Note: the PDK is modified. The flow below ran on IHP SG13G2 with a modified .lib file, in which the cells' delays, pin capacitances and power were randomly rescaled. The results are therefore not those of the original IHP SG13G2. The other PDK files (.lef, .gds, wire RC) are unchanged.

**config.mk**
```make
export PLATFORM = ihp-sg13g2
export DESIGN_NAME = ucie_ctl_sb_rx_packet_receiver_flat
export DESIGN_NICKNAME = d
export VERILOG_FILES = /design/src/rtl/ucie_ctl_sb_pkg.sv /design/src/rtl/ucie_ctl_sb_rx_packet_receiver_if.sv /design/src/rtl/ucie_ctl_sb_rx_packet_receiver.sv /design/src/flat_wrapper.sv
export SDC_FILE = /design/constraint.sdc
export NUM_CORES = 1
export LEC_CHECK = 0
export ABC_CLOCK_PERIOD_IN_PS = 2550
export BUFFER_PORTS_ARGS = -buffer_cell sg13g2_buf_2
export CAP_MARGIN = 5
export CORE_UTILIZATION = 54
export CTS_BUF_LIST = sg13g2_buf_16
export DETAILED_ROUTE_END_ITERATION = 7
export LIB_FILES = /design/modified/sg13g2_stdcell_typ_1p20V_25C.lib
export PLACE_DENSITY_LB_ADDON = 0.08
export SETUP_SLACK_MARGIN = 0.5
export SLEW_MARGIN = 10
export SYNTH_ARGS = -nofsm -noshare
export SYNTH_HDL_FRONTEND = slang
export SYNTH_SLANG_ARGS = --single-unit
```
**constraint.sdc**
```tcl
create_clock -name i_clk -period 2.55 [get_ports i_clk]
set_clock_uncertainty 0.05 [all_clocks]
set_input_delay 0.51 -clock i_clk [delete_from_list [all_inputs] [get_ports i_clk]]
set_output_delay 0.51 -clock i_clk [all_outputs]
set_load 0.01 [all_outputs]
```
**src/rtl/ucie_ctl_sb_pkg.sv**
```systemverilog
// Shared sideband definitions used by the TX sender and RX receiver.
//   SB_PHASE_W            : width of one sideband message phase
//   ST_IDLE / ST_COLLECT  : deserializer FSM encoding
//   sb_nc_legal()         : true for the supported RDI config bus widths
package ucie_ctl_sb_pkg;

  localparam int SB_PHASE_W = 32;

  localparam logic [0:0] ST_IDLE    = 1'b0;
  localparam logic [0:0] ST_COLLECT = 1'b1;

  function automatic bit sb_nc_legal(input int nc);
    return (nc == 8) || (nc == 16) || (nc == 32);
  endfunction

endpackage

```
**src/rtl/ucie_ctl_sb_rx_packet_receiver_if.sv**
```systemverilog
// Sideband RX bus between the RDI config stream, the packet receiver and
// the downstream message decoder.
//   i_rdi_pl_cfg / i_rdi_pl_cfg_vld : incoming NC-bit chunk and its valid
//   i_phase_ack                     : consumer accepts the presented phase
//   o_phase_received / o_phase_vld  : assembled 32-bit phase, level valid
//   o_frame_err / o_overrun         : one-cycle error pulses
//   o_busy                          : partial phase in progress
// slave  : the receiver side; master : the stimulus/consumer side.
interface ucie_ctl_sb_rx_packet_receiver_if
  import ucie_ctl_sb_pkg::*;
#(
  parameter int NC = 8
);

  logic [NC-1:0]         i_rdi_pl_cfg;
  logic                  i_rdi_pl_cfg_vld;
  logic                  i_phase_ack;
  logic [SB_PHASE_W-1:0] o_phase_received;
  logic                  o_phase_vld;
  logic                  o_frame_err;
  logic                  o_overrun;
  logic                  o_busy;

  modport slave (
    input  i_rdi_pl_cfg, i_rdi_pl_cfg_vld, i_phase_ack,
    output o_phase_received, o_phase_vld, o_frame_err, o_overrun, o_busy
  );

  modport master (
    output i_rdi_pl_cfg, i_rdi_pl_cfg_vld, i_phase_ack,
    input  o_phase_received, o_phase_vld, o_frame_err, o_overrun, o_busy
  );

endinterface

```
**src/rtl/ucie_ctl_sb_rx_packet_receiver.sv**
```systemverilog
// Sideband RX deserializer. Collects NC-bit chunks (LSB chunk first) from
// the RDI config bus into 32-bit phases and presents each completed phase
// with a level valid that is held until acknowledged.
// Ports:
//   i_clk, i_rst : clock, asynchronous active-high reset
//   bus          : ucie_ctl_sb_rx_packet_receiver_if.slave (see interface)
module ucie_ctl_sb_rx_packet_receiver
  import ucie_ctl_sb_pkg::*;
#(
  parameter int NC = 8
) (
  input  logic                                   i_clk,
  input  logic                                   i_rst,
  ucie_ctl_sb_rx_packet_receiver_if.slave        bus
);

  localparam int COUNT = SB_PHASE_W / NC - 1;
  localparam int CW    = (COUNT > 0) ? $clog2(COUNT + 1) : 1;
  localparam logic [CW-1:0] LAST = CW'(COUNT);
  localparam logic [CW-1:0] ONE  = CW'(1);

  generate
    if (!sb_nc_legal(NC)) begin : g_bad_nc
      $error("ucie_ctl_sb_rx_packet_receiver: NC must be 8, 16 or 32");
    end
  endgenerate

  logic [0:0]            state_q, state_d;
  logic [CW-1:0]         cnt_q, cnt_d;
  logic [SB_PHASE_W-1:0] asm_q, asm_d;
  logic [SB_PHASE_W-1:0] phase_q, phase_d;
  logic                  pvld_q, pvld_d;
  logic                  ferr_q, ferr_d;
  logic                  ovr_q, ovr_d;

  logic [CW-1:0]         wr_idx;
  logic [SB_PHASE_W-1:0] merged;
  logic                  complete;

  // Current assembly with the incoming chunk dropped into place. Outside
  // COLLECT the base is zero, which clears stale bits at each phase start.
  always_comb begin
    wr_idx = (state_q == ST_COLLECT) ? cnt_q : '0;
    merged = (state_q == ST_COLLECT) ? asm_q : '0;
    merged[int'(wr_idx) * NC +: NC] = bus.i_rdi_pl_cfg;
  end

  always_comb begin
    state_d  = state_q;
    cnt_d    = cnt_q;
    asm_d    = asm_q;
    ferr_d   = 1'b0;
    complete = 1'b0;
    case (state_q)
      ST_IDLE: begin
        if (bus.i_rdi_pl_cfg_vld) begin
          if (COUNT == 0) begin
            complete = 1'b1;
          end else begin
            asm_d   = merged;
            cnt_d   = ONE;
            state_d = ST_COLLECT;
          end
        end
      end
      default: begin
        if (bus.i_rdi_pl_cfg_vld) begin
          asm_d = merged;
          if (cnt_q == LAST) begin
            complete = 1'b1;
            cnt_d    = '0;
            state_d  = ST_IDLE;
          end else begin
            cnt_d = cnt_q + ONE;
          end
        end else begin
          // Valid dropped inside a phase: abandon the partial data.
          ferr_d  = 1'b1;
          cnt_d   = '0;
          asm_d   = '0;
          state_d = ST_IDLE;
        end
      end
    endcase
  end

  // Completion wins over ack, so a same-cycle ack+complete keeps valid high.
  always_comb begin
    phase_d = complete ? merged : phase_q;
    pvld_d  = complete ? 1'b1 : (pvld_q & ~bus.i_phase_ack);
    ovr_d   = complete & pvld_q & ~bus.i_phase_ack;
  end

  always_ff @(posedge i_clk or posedge i_rst) begin
    if (i_rst) begin
      state_q <= ST_IDLE;
      cnt_q   <= '0;
      asm_q   <= '0;
      phase_q <= '0;
      pvld_q  <= 1'b0;
      ferr_q  <= 1'b0;
      ovr_q   <= 1'b0;
    end else begin
      state_q <= state_d;
      cnt_q   <= cnt_d;
      asm_q   <= asm_d;
      phase_q <= phase_d;
      pvld_q  <= pvld_d;
      ferr_q  <= ferr_d;
      ovr_q   <= ovr_d;
    end
  end

  assign bus.o_phase_received = phase_q;
  assign bus.o_phase_vld      = pvld_q;
  assign bus.o_frame_err      = ferr_q;
  assign bus.o_overrun        = ovr_q;
  assign bus.o_busy           = (state_q == ST_COLLECT);

endmodule

```
**src/flat_wrapper.sv**
```systemverilog
// flat-port wrapper written by rule: the top's interface ports become plain ports
module ucie_ctl_sb_rx_packet_receiver_flat import ucie_ctl_sb_pkg::*;
#(
  parameter int NC = 8
)
  (i_clk, i_rst, bus_i_rdi_pl_cfg, bus_i_rdi_pl_cfg_vld, bus_i_phase_ack, bus_o_phase_received, bus_o_phase_vld, bus_o_frame_err, bus_o_overrun, bus_o_busy);
  ucie_ctl_sb_rx_packet_receiver_if #(.NC(NC)) bus_i ();
  input  logic i_clk;
  input  logic i_rst;
  input wire logic [$bits(bus_i.i_rdi_pl_cfg)-1:0] bus_i_rdi_pl_cfg;
  input wire logic [$bits(bus_i.i_rdi_pl_cfg_vld)-1:0] bus_i_rdi_pl_cfg_vld;
  input wire logic [$bits(bus_i.i_phase_ack)-1:0] bus_i_phase_ack;
  output wire logic [$bits(bus_i.o_phase_received)-1:0] bus_o_phase_received;
  output wire logic [$bits(bus_i.o_phase_vld)-1:0] bus_o_phase_vld;
  output wire logic [$bits(bus_i.o_frame_err)-1:0] bus_o_frame_err;
  output wire logic [$bits(bus_i.o_overrun)-1:0] bus_o_overrun;
  output wire logic [$bits(bus_i.o_busy)-1:0] bus_o_busy;
  assign bus_i.i_rdi_pl_cfg = bus_i_rdi_pl_cfg;
  assign bus_i.i_rdi_pl_cfg_vld = bus_i_rdi_pl_cfg_vld;
  assign bus_i.i_phase_ack = bus_i_phase_ack;
  assign bus_o_phase_received = bus_i.o_phase_received;
  assign bus_o_phase_vld = bus_i.o_phase_vld;
  assign bus_o_frame_err = bus_i.o_frame_err;
  assign bus_o_overrun = bus_i.o_overrun;
  assign bus_o_busy = bus_i.o_busy;
  ucie_ctl_sb_rx_packet_receiver #(.NC(NC)) u_core (.i_clk(i_clk), .i_rst(i_rst), .bus(bus_i));
endmodule
```
**ihp-sg13g2_excerpts/config.mk**
```make
# From ihp-sg13g2/config.mk (excerpt)
# The design's config.mk overrides what is set with ?=.
export DONT_USE_CELLS += \
sg13g2_lgcp_1 \
sg13g2_sighold \
sg13g2_slgcp_1 \
sg13g2_dfrbp_2
export MIN_ROUTING_LAYER    ?= Metal2
export MAX_ROUTING_LAYER    ?= Metal5
```
**ihp-sg13g2_excerpts/tech.lef**
```lef
# From ihp-sg13g2/lef/sg13g2_tech.lef (excerpt)
LAYER Metal2
  TYPE ROUTING ;
  DIRECTION VERTICAL ;
  PITCH 0.48 ;
  WIDTH 0.20 ;
END Metal2
LAYER Metal3
  TYPE ROUTING ;
  DIRECTION HORIZONTAL ;
  PITCH 0.42 ;
  WIDTH 0.20 ;
END Metal3
LAYER Metal4
  TYPE ROUTING ;
  DIRECTION VERTICAL ;
  PITCH 0.48 ;
  WIDTH 0.20 ;
END Metal4
LAYER Metal5
  TYPE ROUTING ;
  DIRECTION HORIZONTAL ;
  PITCH 0.42 ;
  WIDTH 0.20 ;
END Metal5
# From ihp-sg13g2/lef/sg13g2_stdcell.lef (excerpt)
SITE CoreSite
  CLASS CORE ;
  SIZE 0.48 BY 3.78 ;
END CoreSite
```
**ihp-sg13g2_excerpts/setRC.tcl**
```tcl
# From ihp-sg13g2/setRC.tcl (excerpt)
# Resistance in kohm and capacitance in pF, per um of wire. Final timing uses extracted values instead.
set_layer_rc -layer Metal2 -resistance 2.53519E-03 -capacitance 1.69121E-04
set_layer_rc -layer Metal3 -resistance 1.54329E-03 -capacitance 1.82832E-04
set_layer_rc -layer Metal4 -resistance 6.31424E-04 -capacitance 1.66454E-04
set_layer_rc -layer Metal5 -resistance 6.84051E-04 -capacitance 8.57431E-05
set_wire_rc -signal -resistance 2.07259E-03 -capacitance 1.73072E-04
set_wire_rc -clock -resistance 2.48603E-03 -capacitance 1.44812E-04
```
**ihp-sg13g2_excerpts/modified/cells.lib**
```liberty
/* modified .lib (not the original values) */
/* Excerpt of the modified library that the flow read. It holds, for a selection of cell families,
   the type with the most total area after synthesis of run 1. Some cells of the worst setup path
   after synthesis of run 1 are included. Some of that path's arcs have their delay table, with only
   the index points near the path's slews and loads. The other tables are samples, cut to their
   first index points. Other cells, attributes and tables are omitted. */
/* /design/modified/sg13g2_stdcell_typ_1p20V_25C.lib (modified) */
library (sg13g2_stdcell_typ_1p20V_25C) {
  delay_model : table_lookup;
  capacitive_load_unit (1,pf);
  leakage_power_unit : "1pW";
  time_unit : "1ns";
  voltage_unit : "1V";
  nom_voltage : 1.2;
  power_lut_template (POWER_7x7ds1) {
    variable_1 : input_transition_time;
    variable_2 : total_output_net_capacitance;
  }
  lu_table_template (TIMING_DELAY_7x7ds1) {
    variable_1 : input_net_transition;
    variable_2 : total_output_net_capacitance;
  }
  power_lut_template (passive_POWER_7x1ds1) {
    variable_1 : input_transition_time;
  }
  cell (sg13g2_a21o_1) {
    area : 12.7008;
    cell_leakage_power : 125.054;
    pin (X) {
      direction : "output";
      function : "((A1*A2)+B1)";
      timing () {
        related_pin : "A1";
        timing_sense : positive_unate;
        timing_type : combinational;
        cell_rise (TIMING_DELAY_7x7ds1) {
          index_1 ("0.0186, 0.0966");
          index_2 ("0.001, 0.0234, 0.039");
          values ( \
            "0.0831918, 0.156004, 0.201337", \
            "0.120142, 0.193083, 0.238395" \
          );
        }
      }
    }
    pin (A1) {
      direction : "input";
      capacitance : 0.002473;
    }
    pin (A2) {
      direction : "input";
      capacitance : 0.00255468;
    }
    pin (B1) {
      direction : "input";
      capacitance : 0.00239478;
    }
  }
  cell (sg13g2_and2_1) {
    area : 9.072;
    cell_leakage_power : 158.251;
    pin (X) {
      direction : "output";
      function : "(A*B)";
      timing () {
        related_pin : "A";
        timing_sense : positive_unate;
        timing_type : combinational;
        cell_rise (TIMING_DELAY_7x7ds1) {
          index_1 ("0.0186, 0.0966, 0.174");
          index_2 ("0.001, 0.0234");
          values ( \
            "0.0676235, 0.137784", \
            "0.100457, 0.17161", \
            "0.122003, 0.193999" \
          );
        }
      }
    }
    pin (A) {
      direction : "input";
      capacitance : 0.00277139;
    }
    pin (B) {
      direction : "input";
      capacitance : 0.00276437;
    }
  }
  cell (sg13g2_buf_16) {
    area : 45.36;
    pin (X) {
      direction : "output";
      function : "A";
      timing () {
        related_pin : "A";
        timing_sense : positive_unate;
        timing_type : combinational;
        cell_fall (TIMING_DELAY_7x7ds1) {
          index_1 ("0.0186, 0.0966");
          index_2 ("0.001, 0.3744");
          values ( \
            "0.0612292, 0.125673", \
            "0.0971523, 0.162851" \
          );
        }
      }
    }
    pin (A) {
      direction : "input";
      capacitance : 0.0177319;
    }
  }
  cell (sg13g2_buf_8) {
    area : 23.5872;
    cell_leakage_power : 720.398;
    pin (X) {
      direction : "output";
      function : "A";
      timing () {
        related_pin : "A";
        timing_sense : positive_unate;
        timing_type : combinational;
        cell_fall (TIMING_DELAY_7x7ds1) {
          index_1 ("0.0186, 0.0966, 0.174");
          index_2 ("0.001, 0.1872, 0.312");
          values ( \
            "0.0611496, 0.124726, 0.159373", \
            "0.0971921, 0.161942, 0.196647", \
            "0.121189, 0.188038, 0.222758" \
          );
        }
      }
    }
    pin (A) {
      direction : "input";
      capacitance : 0.00890841;
    }
  }
  cell (sg13g2_dfrbpq_1) {
    area : 48.9888;
    cell_leakage_power : 566.673;
    pin (Q) {
      direction : "output";
      function : "IQ";
      timing () {
        related_pin : "CLK";
        timing_sense : non_unate;
        timing_type : rising_edge;
        cell_rise (TIMING_DELAY_7x7ds1) {
          index_1 ("0.0186, 0.0966");
          index_2 ("0.001, 0.0234");
          values ( \
            "0.221963, 0.31461", \
            "0.275314, 0.368777" \
          );
        }
      }
    }
    pin (CLK) {
      direction : "input";
      capacitance : 0.00238192;
      internal_power () {
        rise_power (passive_POWER_7x1ds1) {
          index_1 ("0.0186, 0.0966");
          values ( \
            "0.0119305, 0.0115133" \
          );
        }
      }
    }
    pin (D) {
      direction : "input";
      capacitance : 0.00122087;
    }
    pin (RESET_B) {
      direction : "input";
      capacitance : 0.00437453;
    }
    ff (IQ,IQN) {
      clear : "RESET_B'";
      clocked_on : "CLK";
      next_state : "D";
    }
  }
  cell (sg13g2_inv_1) {
    area : 5.4432;
    cell_leakage_power : 85.0543;
    pin (Y) {
      direction : "output";
      function : "!(A)";
      timing () {
        related_pin : "A";
        timing_sense : negative_unate;
        timing_type : combinational;
        cell_rise (TIMING_DELAY_7x7ds1) {
          index_1 ("0.0186, 0.0966");
          index_2 ("0.001, 0.0234, 0.039");
          values ( \
            "0.0292019, 0.120554, 0.181955", \
            "0.0565634, 0.180878, 0.244726" \
          );
        }
      }
    }
    pin (A) {
      direction : "input";
      capacitance : 0.00260938;
    }
  }
  cell (sg13g2_mux2_1) {
    area : 18.144;
    cell_leakage_power : 204.461;
    pin (X) {
      direction : "output";
      function : "(!S*A0)+(S*A1)";
      timing () {
        related_pin : "A0";
        timing_sense : positive_unate;
        timing_type : combinational;
        cell_rise (TIMING_DELAY_7x7ds1) {
          index_1 ("0.0186, 0.0966");
          index_2 ("0.001, 0.0234");
          values ( \
            "0.0987584, 0.187037", \
            "0.143152, 0.231846" \
          );
        }
      }
    }
    pin (A0) {
      direction : "input";
      capacitance : 0.00278055;
    }
    pin (A1) {
      direction : "input";
      capacitance : 0.00288461;
    }
    pin (S) {
      direction : "input";
      capacitance : 0.00505031;
    }
  }
  cell (sg13g2_nand2_1) {
    area : 7.2576;
    cell_leakage_power : 82.0581;
    pin (Y) {
      direction : "output";
      function : "!(A*B)";
      internal_power () {
        related_pin : "B";
        rise_power (POWER_7x7ds1) {
          index_1 ("0.0186, 0.0966");
          index_2 ("0.001, 0.0234");
          values ( \
            "0.00191815, 0.00206323", \
            "0.00176814, 0.00192937" \
          );
        }
      }
    }
    pin (A) {
      direction : "input";
      capacitance : 0.00294365;
    }
    pin (B) {
      direction : "input";
      capacitance : 0.00303768;
    }
  }
  cell (sg13g2_nand4_1) {
    area : 10.8864;
    pin (Y) {
      direction : "output";
      function : "!(A*B*C*D)";
      timing () {
        related_pin : "D";
        timing_sense : negative_unate;
        timing_type : combinational;
        cell_fall (TIMING_DELAY_7x7ds1) {
          index_1 ("0.0186, 0.0966");
          index_2 ("0.001, 0.0234, 0.039");
          values ( \
            "0.085445, 0.268717, 0.394942", \
            "0.112058, 0.298685, 0.425282" \
          );
        }
      }
    }
    pin (A) {
      direction : "input";
      capacitance : 0.00292845;
    }
    pin (B) {
      direction : "input";
      capacitance : 0.00307055;
    }
    pin (C) {
      direction : "input";
      capacitance : 0.00308965;
    }
    pin (D) {
      direction : "input";
      capacitance : 0.00305933;
    }
  }
  cell (sg13g2_nor3_1) {
    area : 9.072;
    cell_leakage_power : 127.413;
    pin (Y) {
      direction : "output";
      function : "!(A+B+C)";
      timing () {
        related_pin : "A";
        timing_sense : negative_unate;
        timing_type : combinational;
        cell_rise (TIMING_DELAY_7x7ds1) {
          index_1 ("0.0186, 0.0966, 0.174");
          index_2 ("0.001, 0.0234");
          values ( \
            "0.119756, 0.429939", \
            "0.15965, 0.472655", \
            "0.183879, 0.506505" \
          );
        }
      }
    }
    pin (A) {
      direction : "input";
      capacitance : 0.00292065;
    }
    pin (B) {
      direction : "input";
      capacitance : 0.00293159;
    }
    pin (C) {
      direction : "input";
      capacitance : 0.0028118;
    }
  }
  cell (sg13g2_o21ai_1) {
    area : 9.072;
    cell_leakage_power : 121.574;
    pin (Y) {
      direction : "output";
      function : "!((A1+A2)*B1)";
      timing () {
        related_pin : "A2";
        timing_sense : negative_unate;
        timing_type : combinational;
        cell_rise (TIMING_DELAY_7x7ds1) {
          index_1 ("0.0186, 0.0966");
          index_2 ("0.001, 0.0234, 0.039");
          values ( \
            "0.0643322, 0.238, 0.35611", \
            "0.0966871, 0.277191, 0.395688" \
          );
        }
      }
      internal_power () {
        related_pin : "B1";
        rise_power (POWER_7x7ds1) {
          index_1 ("0.0186, 0.0966");
          index_2 ("0.001, 0.0234");
          values ( \
            "0.00203685, 0.00265452", \
            "0.00185239, 0.00237064" \
          );
        }
      }
    }
    pin (A1) {
      direction : "input";
      capacitance : 0.00320297;
    }
    pin (A2) {
      direction : "input";
      capacitance : 0.00317357;
    }
    pin (B1) {
      direction : "input";
      capacitance : 0.00304915;
    }
  }
  cell (sg13g2_or2_1) {
    area : 9.072;
    cell_leakage_power : 98.8097;
    pin (X) {
      direction : "output";
      function : "(A+B)";
      timing () {
        related_pin : "A";
        timing_sense : positive_unate;
        timing_type : combinational;
        cell_rise (TIMING_DELAY_7x7ds1) {
          index_1 ("0.0186, 0.0966");
          index_2 ("0.001, 0.0234");
          values ( \
            "0.0822954, 0.178618", \
            "0.136554, 0.233641" \
          );
        }
      }
    }
    pin (A) {
      direction : "input";
      capacitance : 0.00266625;
    }
    pin (B) {
      direction : "input";
      capacitance : 0.00248089;
    }
  }
}
```
The following results are with the modified .lib, not the original.
### Cells and area after synthesis of run 1, for the excerpt's cell types

Cells by type
* dfrbpq_1: number 62, area of all instances 3037.3 um^2
* o21ai_1: number 42, area of all instances 381.0 um^2
* nand2_1: number 27, area of all instances 196.0 um^2
* mux2_1: number 9, area of all instances 163.3 um^2
* inv_1: number 27, area of all instances 147.0 um^2
* a21o_1: number 9, area of all instances 114.3 um^2
* buf_8: number 4, area of all instances 94.3 um^2
* nor3_1: number 8, area of all instances 72.6 um^2
* buf_16: number 1, area of all instances 45.4 um^2
* and2_1: number 3, area of all instances 27.2 um^2
* nand4_1: number 1, area of all instances 10.9 um^2
* or2_1: number 1, area of all instances 9.1 um^2
* other types (10): number 40, area of all instances 388.3 um^2
* all cells: number 234, area of all instances 4686.6 um^2

### Cell delays on the worst setup path before layout of run 1

No wires, ideal clock.

* kind: input port to flip-flop
* arrival at the input port: 0.5100 ns

Arc by arc
* buf_8: arc A->X, transitions rise->rise, input transition 0.0000 ns, output load 0.0226 pF, cell delay 0.0536 ns
* nand4_1: arc D->Y, transitions rise->fall, input transition 0.0232 ns, output load 0.0037 pF, cell delay 0.1090 ns
* buf_4: arc A->X, transitions fall->fall, input transition 0.1063 ns, output load 0.0255 pF, cell delay 0.1166 ns
* buf_16: arc A->X, transitions fall->fall, input transition 0.0358 ns, output load 0.0576 pF, cell delay 0.0790 ns
* buf_8: arc A->X, transitions fall->fall, input transition 0.0264 ns, output load 0.0300 pF, cell delay 0.0746 ns
* o21ai_1: arc A2->Y, transitions fall->rise, input transition 0.0262 ns, output load 0.0012 pF, cell delay 0.0691 ns

* arrival: 1.0120 ns
* data required time: 2.3190 ns
* setup slack: 1.3070 ns

The following results are with the modified .lib, not the original.
==> reports/results.tsv, run 1 <==
metric	value	unit
fill count	379	
DR pass1 iterations	4	
Buffers on Ports	47	
final design instance area without fill	5810	um2
Cell Area, Synth	4690	um2
Final period util	58.0	%
Worst Setup End Kind	flop	
final setup vio count	0	
row cnt	24	
H-tree Lvls	4	
startpoint class of the critical path	primary input	
area delta synth->final	24.0	%
final wirelength	7450	um
Clock Tree Buf Depth	2	
detailed router's first-iteration violation count	76	
Reg-to-Reg End	u_core.bus.o_phase_received[5]	
GR Overflow Total	0	
Hold Vio Cnt, Final	0	
flops & latches, synth	62	
drt drc	0	
Post-CTS Hold Buffers	0	
Starting Density	55.8	%
syn_nets	246	
Slew headroom	82.6	%
Ant. Diodes	0	
average size of a mapped cell	20.0	um2
clock-pin transition on the worst setup and hold timing paths	20	ps
cells after synthesis	234	
Internal Pwr Total	2800	uW
die area	16400	um2
r2r startpoint	u_core.bus.o_busy	
leading cell types in the layout, fill and taps excluded	62 x dfrbpq_1, 48 x buf_2, 42 x o21ai_1, 28 x inv_1, 27 x nand2_1	
# Taps	0	
post-synth top area share	64.8	%
total track usage	6.93	%
worst hold path depth	2	
Static Leakage	0.260	uW
pins over their fanout limit	1	
yosys warns	1	
Seq/Total Area, Yosys	64.8	%
TNS Setup	0	ps
num ports	48	
unrepaired setup endpoints after global routing	false	
count of non-filler cells in the finished layout	307	
top cells by area, synth	dfrbpq_1 65%, o21ai_1 8.1%, nand2_1 4.2%	
combinational power share	6.6	%
Clock Sinks	62	
most common cell after layout, fill and taps aside	dfrbpq_1	
Metal4 routed WL	137	um
Crit Path Category	primary input to flop	
# placed instances	288	
Synth cell types	22	
CP arrival	1430	ps
layout cell share with drive strength beyond 1	22.8	%
Vias/cell	5.72	
CTS tree	done	
RePlAce Congestion	0.458	
CP Max Fanout	8	
insertion delay to the later sink of the worst-skew pair	210	ps
die height	128	um
switch share	14.8	%
initial antenna violation count	0	
WHS Endpoint	u_core.bus.o_phase_received[16]	
r2r worst-path depth	4	
global-route wire length before repair	12100	um
violated checks	fanout limit	
vias in the first global route	1879	
Final nets	319	
PwrDens	565	nW/um2
Peak supply drop	0.00433	V
Routed WL per cell	24.3	um
clk root buf	buf_16	
Sequential Power Share	49.7	%
DP Area	5030	um2
post-route ant nets	0	
status	finished with violations	
CTS-repair resized insts	0	
Peak Freq	0.677	GHz
Vias	1755	
Period minus WS final	1480	ps
largest net degree at the start of global routing	17	
Metal3 wire length	3100	um
Hold Crit Start	u_core.bus.o_phase_received[16]	
Crit path required time	2510	ps
Maximum Capacitance Violations	0	
core footprint	8400	um2
clock group share of total power	43.7	%
NetSw	485	uW
cell taking the most area after synthesis	dfrbpq_1	
min-delay worst type	flop to flop	
Metal2 Wirelength	4210	um
DPL Wire Length	5580	um
postcts setup bufs	0	
Die Span X	128	um
Worst-Margin Slew	436	ps
max-slew violation count	0	
reg2reg setup slack	1180	ps
total CTS buffers	17	
## worst max-delay path, cell delays in order
cell     delay (ps)
buf_2            60
nand4_1         380
buf_1           210
buf_1           150
o21ai_1         130
## sequential cells by signal, summed over array words and instances (netlist names)
register and flops:
u_core.cnt_q 2, u_core.bus.o_phase_vld 1, u_core.bus.o_busy 1, u_core.bus.o_overrun 1, u_core.bus.o_frame_err 1, u_core.bus.o_phase_received 32
u_core.asm_q 24
## how the worst max path moves through the flow
| stage | from | to | slack [ps] |
|---|---|---|---|
| 2_1_floorplan | i_rst | u_core.asm_q[0] | 980 |
| 3_3_place_gp | bus_i_rdi_pl_cfg_vld | u_core.bus.o_phase_received[0] | 870 |
| 3_5_place_dp | bus_i_rdi_pl_cfg_vld | u_core.bus.o_phase_received[0] | 860 |
| 4_1_cts | bus_i_rdi_pl_cfg_vld | u_core.bus.o_phase_received[5] | 1050 |
| 5_1_grt | bus_i_rdi_pl_cfg_vld | u_core.bus.o_phase_received[5] | 980 |
| 6_report | bus_i_rdi_pl_cfg_vld | u_core.bus.o_phase_received[5] | 1070 |
## cells in the mapped netlist, drive strengths merged
master  count
and2        3
nor2b       1
nor2        3
buf        18
or2         1
nand3      17
o21ai      42
inv        27
mux2        9
nor3        8
nand4       1
dfrbpq     62
a21oi       2
a21o        9
nand3b      1
nand2b      3
nand2      27
## power groups by stage
| stage | clock network (uW) | logic, uW | registers [uW] |
|---|---|---|---|
| 3_5_place_dp | 0 | 220 | 1640 |
| 4_1_cts | 1450 | 223 | 1630 |
| 6_report | 1430 | 218 | 1630 |
| 2_1_floorplan | 0 | 102 | 1650 |
| 5_1_grt | 1500 | 243 | 1640 |
| 3_3_place_gp | 0 | 218 | 1640 |
## logic make-up after synthesis
group	Yosys count	share of synthesized area (%)
buf+inv	45	8.83
flops	62	64.8
mux	9	3.48
simple gates	65	11.7
compound gates	53	11.2
## per-layer routing
| metal | global-route usage [%] | share of wire [%] |
|---|---|---|
| Metal5 | 0 | 0 |
| Metal4 | 0 | 1.8 |
| Metal3 | 10.5 | 42 |
| Metal2 | 18.1 | 57 |
## layout make-up
cell class | instances | area (um2) | share of cell area [%]
Sequential cell | 62 | 3040 | 52.2
Multi-Input combinational cell | 127 | 1240 | 21.3
Clock buffer | 17 | 771 | 13.3
Timing Repair Buffer | 72 | 610 | 10.5
Inverter | 27 | 149 | 2.56
Clock inverter | 2 | 10.9 | 0.187
## per-stage QoR
stage          hold slack (ps)  utilization (%)  setup slack (ps)  total power (uW)
6_report                   324             69.2              1070              3280
4_1_cts                    328             69.2              1050              3300
3_5_place_dp               320             59.9               859              1860
3_3_place_gp               314             59.9               874              1860
2_1_floorplan              328                -               984              1750
5_1_grt                    347             69.2               975              3380
No activity file was read; power rests on OpenSTA's default activity.
==> inputs of run 2 (changes only) <==
--- a/config.mk
+++ b/config.mk
@@ -5,10 +5,10 @@
 export SDC_FILE = /design/constraint.sdc
 export NUM_CORES = 1
 export LEC_CHECK = 0
-export ABC_CLOCK_PERIOD_IN_PS = 2550
+export ABC_CLOCK_PERIOD_IN_PS = 1300
 export BUFFER_PORTS_ARGS = -buffer_cell sg13g2_buf_2
 export CAP_MARGIN = 5
-export CORE_UTILIZATION = 54
+export CORE_UTILIZATION = 49
 export CTS_BUF_LIST = sg13g2_buf_16
 export DETAILED_ROUTE_END_ITERATION = 7
 export LIB_FILES = /design/modified/sg13g2_stdcell_typ_1p20V_25C.lib
==> constraint.sdc (replaced) <==
create_clock -name i_clk -period 1.3 [get_ports i_clk]
set_clock_uncertainty 0.05 [all_clocks]
set_input_delay 0.26 -clock i_clk [delete_from_list [all_inputs] [get_ports i_clk]]
set_output_delay 0.26 -clock i_clk [all_outputs]
set_load 0.01 [all_outputs]
The following results are with the modified .lib, not the original.
==> run 2 against run 1 <==
- the flow still finishes with violations (fanout limit)
- global-route usage grew 0.46 points
- combinational power grew to 3.0 times the previous value
- clock power rose by 100%
- register-to-register slack got worse by 990 ps
- critical path type is now flop to flop
- critical endpoint unchanged
- highest routed layer is now Metal5
==> reports/results.tsv, run 2 (synthesis results as in run 1) <==
metric	value	unit
vias in the first global route	2127	
# placed instances	294	
worst slack, placed	97.9	ps
NetSw	1100	uW
combinational power share	9.7	%
Hold Vio Cnt, Final	0	
Maximum Capacitance Violations	0	
Static Leakage	0.259	uW
row cnt	25	
total track usage	7.39	%
crit path max-delay cell type	dfrbpq_2	
CP Cell Sequence	nand4_1 > buf_2 > buf_2 > buf_8 > o21ai_1	
core footprint	9210	um2
Worst-Margin Slew	245	ps
initial antenna violation count	0	
DR pass1 iterations	4	
Worst Setup End Kind	flop	
Vias/cell	5.54	
RePlAce Congestion	0.464	
pins over their fanout limit	1	
Vias	2170	
post-route ant nets	0	
Slew headroom	90.2	%
TNS Setup	0	ps
Sequential Power Share	47.4	%
drt drc	0	
Die Span X	133	um
leading cell types in the layout, fill and taps excluded	64 x buf_2, 60 x buf_1, 50 x dfrbpq_1, 42 x o21ai_1, 41 x inv_1	
max-slew violation count	0	
Clock Tree Buf Depth	2	
detailed router's first-iteration violation count	126	
Crit Path Category	flop to flop	
insertion delay to the later sink of the worst-skew pair	200	ps
CP arrival	1070	ps
startpoint class of the critical path	flop	
max incr delay on CP	290	ps
# Taps	0	
min-delay worst type	primary input to flop	
Routed WL per cell	24.7	um
largest net degree at the start of global routing	17	
DPL Wire Length	5790	um
status	finished with violations	
switch share	16.2	%
Crit path required time	1260	ps
max reg flops	32	
Peak Freq	0.899	GHz
final setup vio count	0	
die height	133	um
fill count	379	
Final nets	391	
CTS tree	done	
die area	17600	um2
Buffers on Ports	47	
H-tree Lvls	4	
Internal Pwr Total	5680	uW
clock group share of total power	42.9	%
final wirelength	9680	um
setup ws final	187	ps
area delta synth->final	45.5	%
CP Max Fanout	6	
cell mode on critical path	buf_2	
Clock Sinks	62	
GR Overflow Total	0	
layout cell share with drive strength beyond 1	32.7	%
count of non-filler cells in the finished layout	392	
Period minus WS final	1110	ps
total CTS buffers	17	
PwrDens	994	nW/um2
clk root buf	buf_16	
violated checks	fanout limit	
Ant. Diodes	0	
Peak supply drop	0.0126	V
most common cell after layout, fill and taps aside	buf_2	
num ports	48	
unrepaired setup endpoints after global routing	true	
Starting Density	50.9	%
Final period util	85.6	%
clock-pin transition on the worst setup and hold timing paths	20	ps
global-route wire length before repair	14000	um
[run 2: cell types whose count changed in the layout (fill, tap and decap cells not counted), sizes merged]
| cell | previous run | this run |
|---|---|---|
| inv | 29 | 42 |
| buf | 89 | 161 |
[run 2: path summary, 6_finish.rpt]
kind,start,endpoint,slack (ps),depth (start not counted)
min,bus_i_rdi_pl_cfg[7],u_core.asm_q[7],210,3
max reg2reg,u_core.cnt_q[0],u_core.bus.o_phase_received[5],190,5
max,u_core.cnt_q[0],u_core.bus.o_phase_received[5],190,5
min in group asynchronous,i_rst,u_core.bus.o_phase_received[14],400,3
max in group asynchronous,i_rst,u_core.asm_q[6],560,4
min reg2reg,u_core.bus.o_phase_received[30],u_core.bus.o_phase_received[30],350,2
[run 2: power by group through the flow]
stage,clock (uW),sequential (uW),combinational (uW)
2_1_floorplan,0,3240,208
3_3_place_gp,0,3220,437
3_5_place_dp,0,3230,442
4_1_cts,2920,3200,583
5_1_grt,3010,3230,718
6_report,2910,3210,656
[run 2: critical path, delay by kind of cell, from the launching register on]
kind / cells / cell delay, ps
AO/OA/AOI/OAI: 1 / 90
AND/OR/NAND/NOR: 1 / 160
flip-flops: 1 / 290
buffers and inverters: 3 / 320
[run 2: area by class of cell]
class	count	area [um2]	share of cell area, %
clock inverters	15	81.6	1.20
clock buffers	17	771	11.3
multi-input cells	127	1270	18.7
inverters	27	160	2.34
flip-flops and latches	62	3060	44.9
repair buffers	144	1470	21.6
[run 2: per-stage QoR]
step | cell area (um2) | utilization [%] | power [uW] | hold slack, ps
global route | 6820 | 74.0 | 6960 | 208
CTS | 6570 | 71.3 | 6710 | 197
floorplan | 4740 | - | 3450 | 328
finish | 6820 | 74.0 | 6780 | 213
global placement | 5110 | 55.4 | 3660 | 317
detailed placement | 5110 | 55.4 | 3670 | 322
[run 2: per-layer routing]
layer	global-route usage (%)	up-vias	routed length [um]
Metal5	0	-	28
Metal4	0.507	4	675
Metal3	9.97	99	3460
Metal2	20.4	942	5510
Metal1	-	1125	-
[run 2: repair_timing]
| item | in CTS | in global routing |
|---|---|---|
| setup endpoints to repair | 101 | 98 |
| pin swaps | 16 | 9 |
| resized for setup | 47 | 19 |
| hold buffers | 0 | 0 |
| setup buffers | 49 | 17 |
==> inputs of run 3 (changes only) <==
--- a/config.mk
+++ b/config.mk
@@ -5,10 +5,11 @@
 export SDC_FILE = /design/constraint.sdc
 export NUM_CORES = 1
 export LEC_CHECK = 0
-export ABC_CLOCK_PERIOD_IN_PS = 1300
+export ABC_CLOCK_PERIOD_IN_PS = 1320
 export BUFFER_PORTS_ARGS = -buffer_cell sg13g2_buf_2
 export CAP_MARGIN = 5
-export CORE_UTILIZATION = 49
+export CORE_MARGIN = 20
+export CORE_UTILIZATION = 55
 export CTS_BUF_LIST = sg13g2_buf_16
 export DETAILED_ROUTE_END_ITERATION = 7
 export LIB_FILES = /design/modified/sg13g2_stdcell_typ_1p20V_25C.lib
==> constraint.sdc (replaced) <==
create_clock -name i_clk -period 1.32 [get_ports i_clk]
set_clock_uncertainty 0.05 [all_clocks]
set_input_delay 0.264 -clock i_clk [delete_from_list [all_inputs] [get_ports i_clk]]
set_output_delay 0.264 -clock i_clk [all_outputs]
set_load 0.01 [all_outputs]
The following results are with the modified .lib, not the original.
==> run 3 against run 2 <==
- the run still ends with fanout limit unresolved
- via count down 3.6%
- die area down 0.74%
- sequential cell count is the same
- combinational power down 3.0%
- utilization is 11 points higher
- sequential share of layout area grew 0.22 points
- largest cell class unchanged
==> reports/results.tsv, run 3 (synthesis results as in run 1) <==
metric	value	unit
status	finished with violations	
violated checks	fanout limit	
Worst Setup End Kind	flop	
area delta synth->final	44.9	%
core footprint	7970	um2
reg2reg setup slack	220	ps
DR pass1 iterations	4	
Metal2 GRT Util	19.8	%
WHS Endpoint	u_core.asm_q[7]	
CP Max Fanout	6	
final design instance area without fill	6790	um2
die area	17500	um2
GR peak layer	Metal2	
post-route ant nets	0	
pins over their fanout limit	1	
Crit Path Category	flop to flop	
final setup vio count	0	
worst hold path depth	3	
layout cell share with drive strength beyond 1	31.0	%
# placed instances	291	
cell family with most CP delay	flip-flops	
Fin Hold WS	216	ps
Hold Crit Start	bus_i_rdi_pl_cfg[7]	
detailed router's first-iteration violation count	139	
Die Span X	132	um
H-tree Lvls	4	
GR Util Metal3	10.5	%
global-route wire length before repair	13700	um
num ports	48	
Worst-Margin Slew	248	ps
r2r startpoint	u_core.bus.o_busy	
startpoint class of the critical path	flop	
# Taps	0	
row cnt	23	
DP Area	5090	um2
crit path max-delay cell type	dfrbpq_2	
CP Cell Sequence	nand4_1 > buf_1 > buf_8 > buf_16 > o21ai_1	
count of non-filler cells in the finished layout	387	
unrepaired setup endpoints after global routing	true	
TNS Setup	0	ps
total CTS buffers	17	
Metal4 Track Usage GR	0.161	%
final wirelength	9150	um
Clock Tree Buf Depth	2	
Ant. Diodes	0	
max-slew violation count	0	
GR Overflow Total	0	
CTS tree	done	
max incr delay on CP	290	ps
Final nets	386	
Static Leakage	0.165	uW
Reg-to-Reg End	u_core.bus.o_phase_received[4]	
die height	132	um
Maximum Capacitance Violations	0	
insertion delay to the later sink of the worst-skew pair	200	ps
clk root buf	buf_16	
Vias	2091	
initial antenna violation count	0	
Crit path required time	1270	ps
min-delay worst type	primary input to flop	
Hold Vio Cnt, Final	0	
drt drc	0	
Peak Freq	0.913	GHz
total track usage	7.30	%
Starting Density	58.8	%
r2r worst-path depth	5	
crit path buf inv count	3	
Routed WL per cell	23.6	um
PwrDens	976	nW/um2
Buffers on Ports	47	
CP arrival	1050	ps
max reg flops	32	
DPL Wire Length	5890	um
Vias/cell	5.40	
Slew headroom	90.1	%
Design Power	6630	uW
leading cell types in the layout, fill and taps excluded	64 x buf_1, 55 x buf_2, 49 x dfrbpq_1, 42 x o21ai_1, 40 x inv_1	
Clock Sinks	62	
vias in the first global route	2094	
clock-pin transition on the worst setup and hold timing paths	20	ps
Peak supply drop	0.00793	V
largest net degree at the start of global routing	17	
Period minus WS final	1100	ps
Final period util	83.0	%
most common cell after layout, fill and taps aside	buf_1	
RePlAce Congestion	0.490	
-- run 3: cell count changes in the layout (fill, tap and decap cells not counted), sizes merged --
| cell | before | now |
|---|---|---|
| buf | 161 | 156 |
-- run 3: cell type report --
class,count,area (um2)
Clock buffer,17,771
Clock inverter,15,81.6
Fill cell,261,1180
Inverter,27,161
Multi-Input combinational cell,127,1270
Sequential cell,62,3060
Timing Repair Buffer,139,1440
-- run 3: worst max-delay path by stage --
stage	startpoint	to	slack, ps	cells past startpoint
6_report	u_core.bus.o_busy	u_core.bus.o_phase_received[4]	220	5
5_1_grt	u_core.bus.o_busy	u_core.bus.o_phase_received[12]	180	4
4_1_cts	u_core.cnt_q[0]	u_core.bus.o_phase_received[14]	250	4
3_5_place_dp	u_core.cnt_q[0]	u_core.bus.o_phase_received[12]	90	4
3_3_place_gp	bus_i_rdi_pl_cfg_vld	u_core.bus.o_phase_received[12]	150	5
2_1_floorplan	u_core.cnt_q[0]	u_core.bus.o_phase_received[0]	320	6
-- run 3: through the flow --
step	util (%)	setup WS, ps
CTS	83.3	249
finish	85.2	225
detailed placement	63.9	90.8
floorplan	-	321
global route	85.2	176
global placement	63.9	148
-- run 3: per-layer routing --
layer,part of all wire [%],routed length [um]
Metal2,57,5250
Metal3,39,3580
Metal4,3.6,326
Metal5,0,0
-- run 3: worst register-to-register path, delay by kind of cell, from the launching register on --
kind | cells | stage delay (ps)
flip-flops | 1 | 290
buffers and inverters | 3 | 280
AND/OR/NAND/NOR | 1 | 160
AO/OA/AOI/OAI | 1 | 110
-- run 3: repair_timing --
item | CTS | global route
setup buffers | 51 | 13
setup endpoints to repair | 98 | 98
hold buffers | 0 | 0
gates resized for setup | 48 | 13
pin swaps | 16 | 10
-- run 3: power breakdown --
group          total (uW)  internal [uW]  switching (uW)
registers            3160           3100            67.5
clock network        2830           2160             673
logic                 636            341             295
total                6630           5590            1040
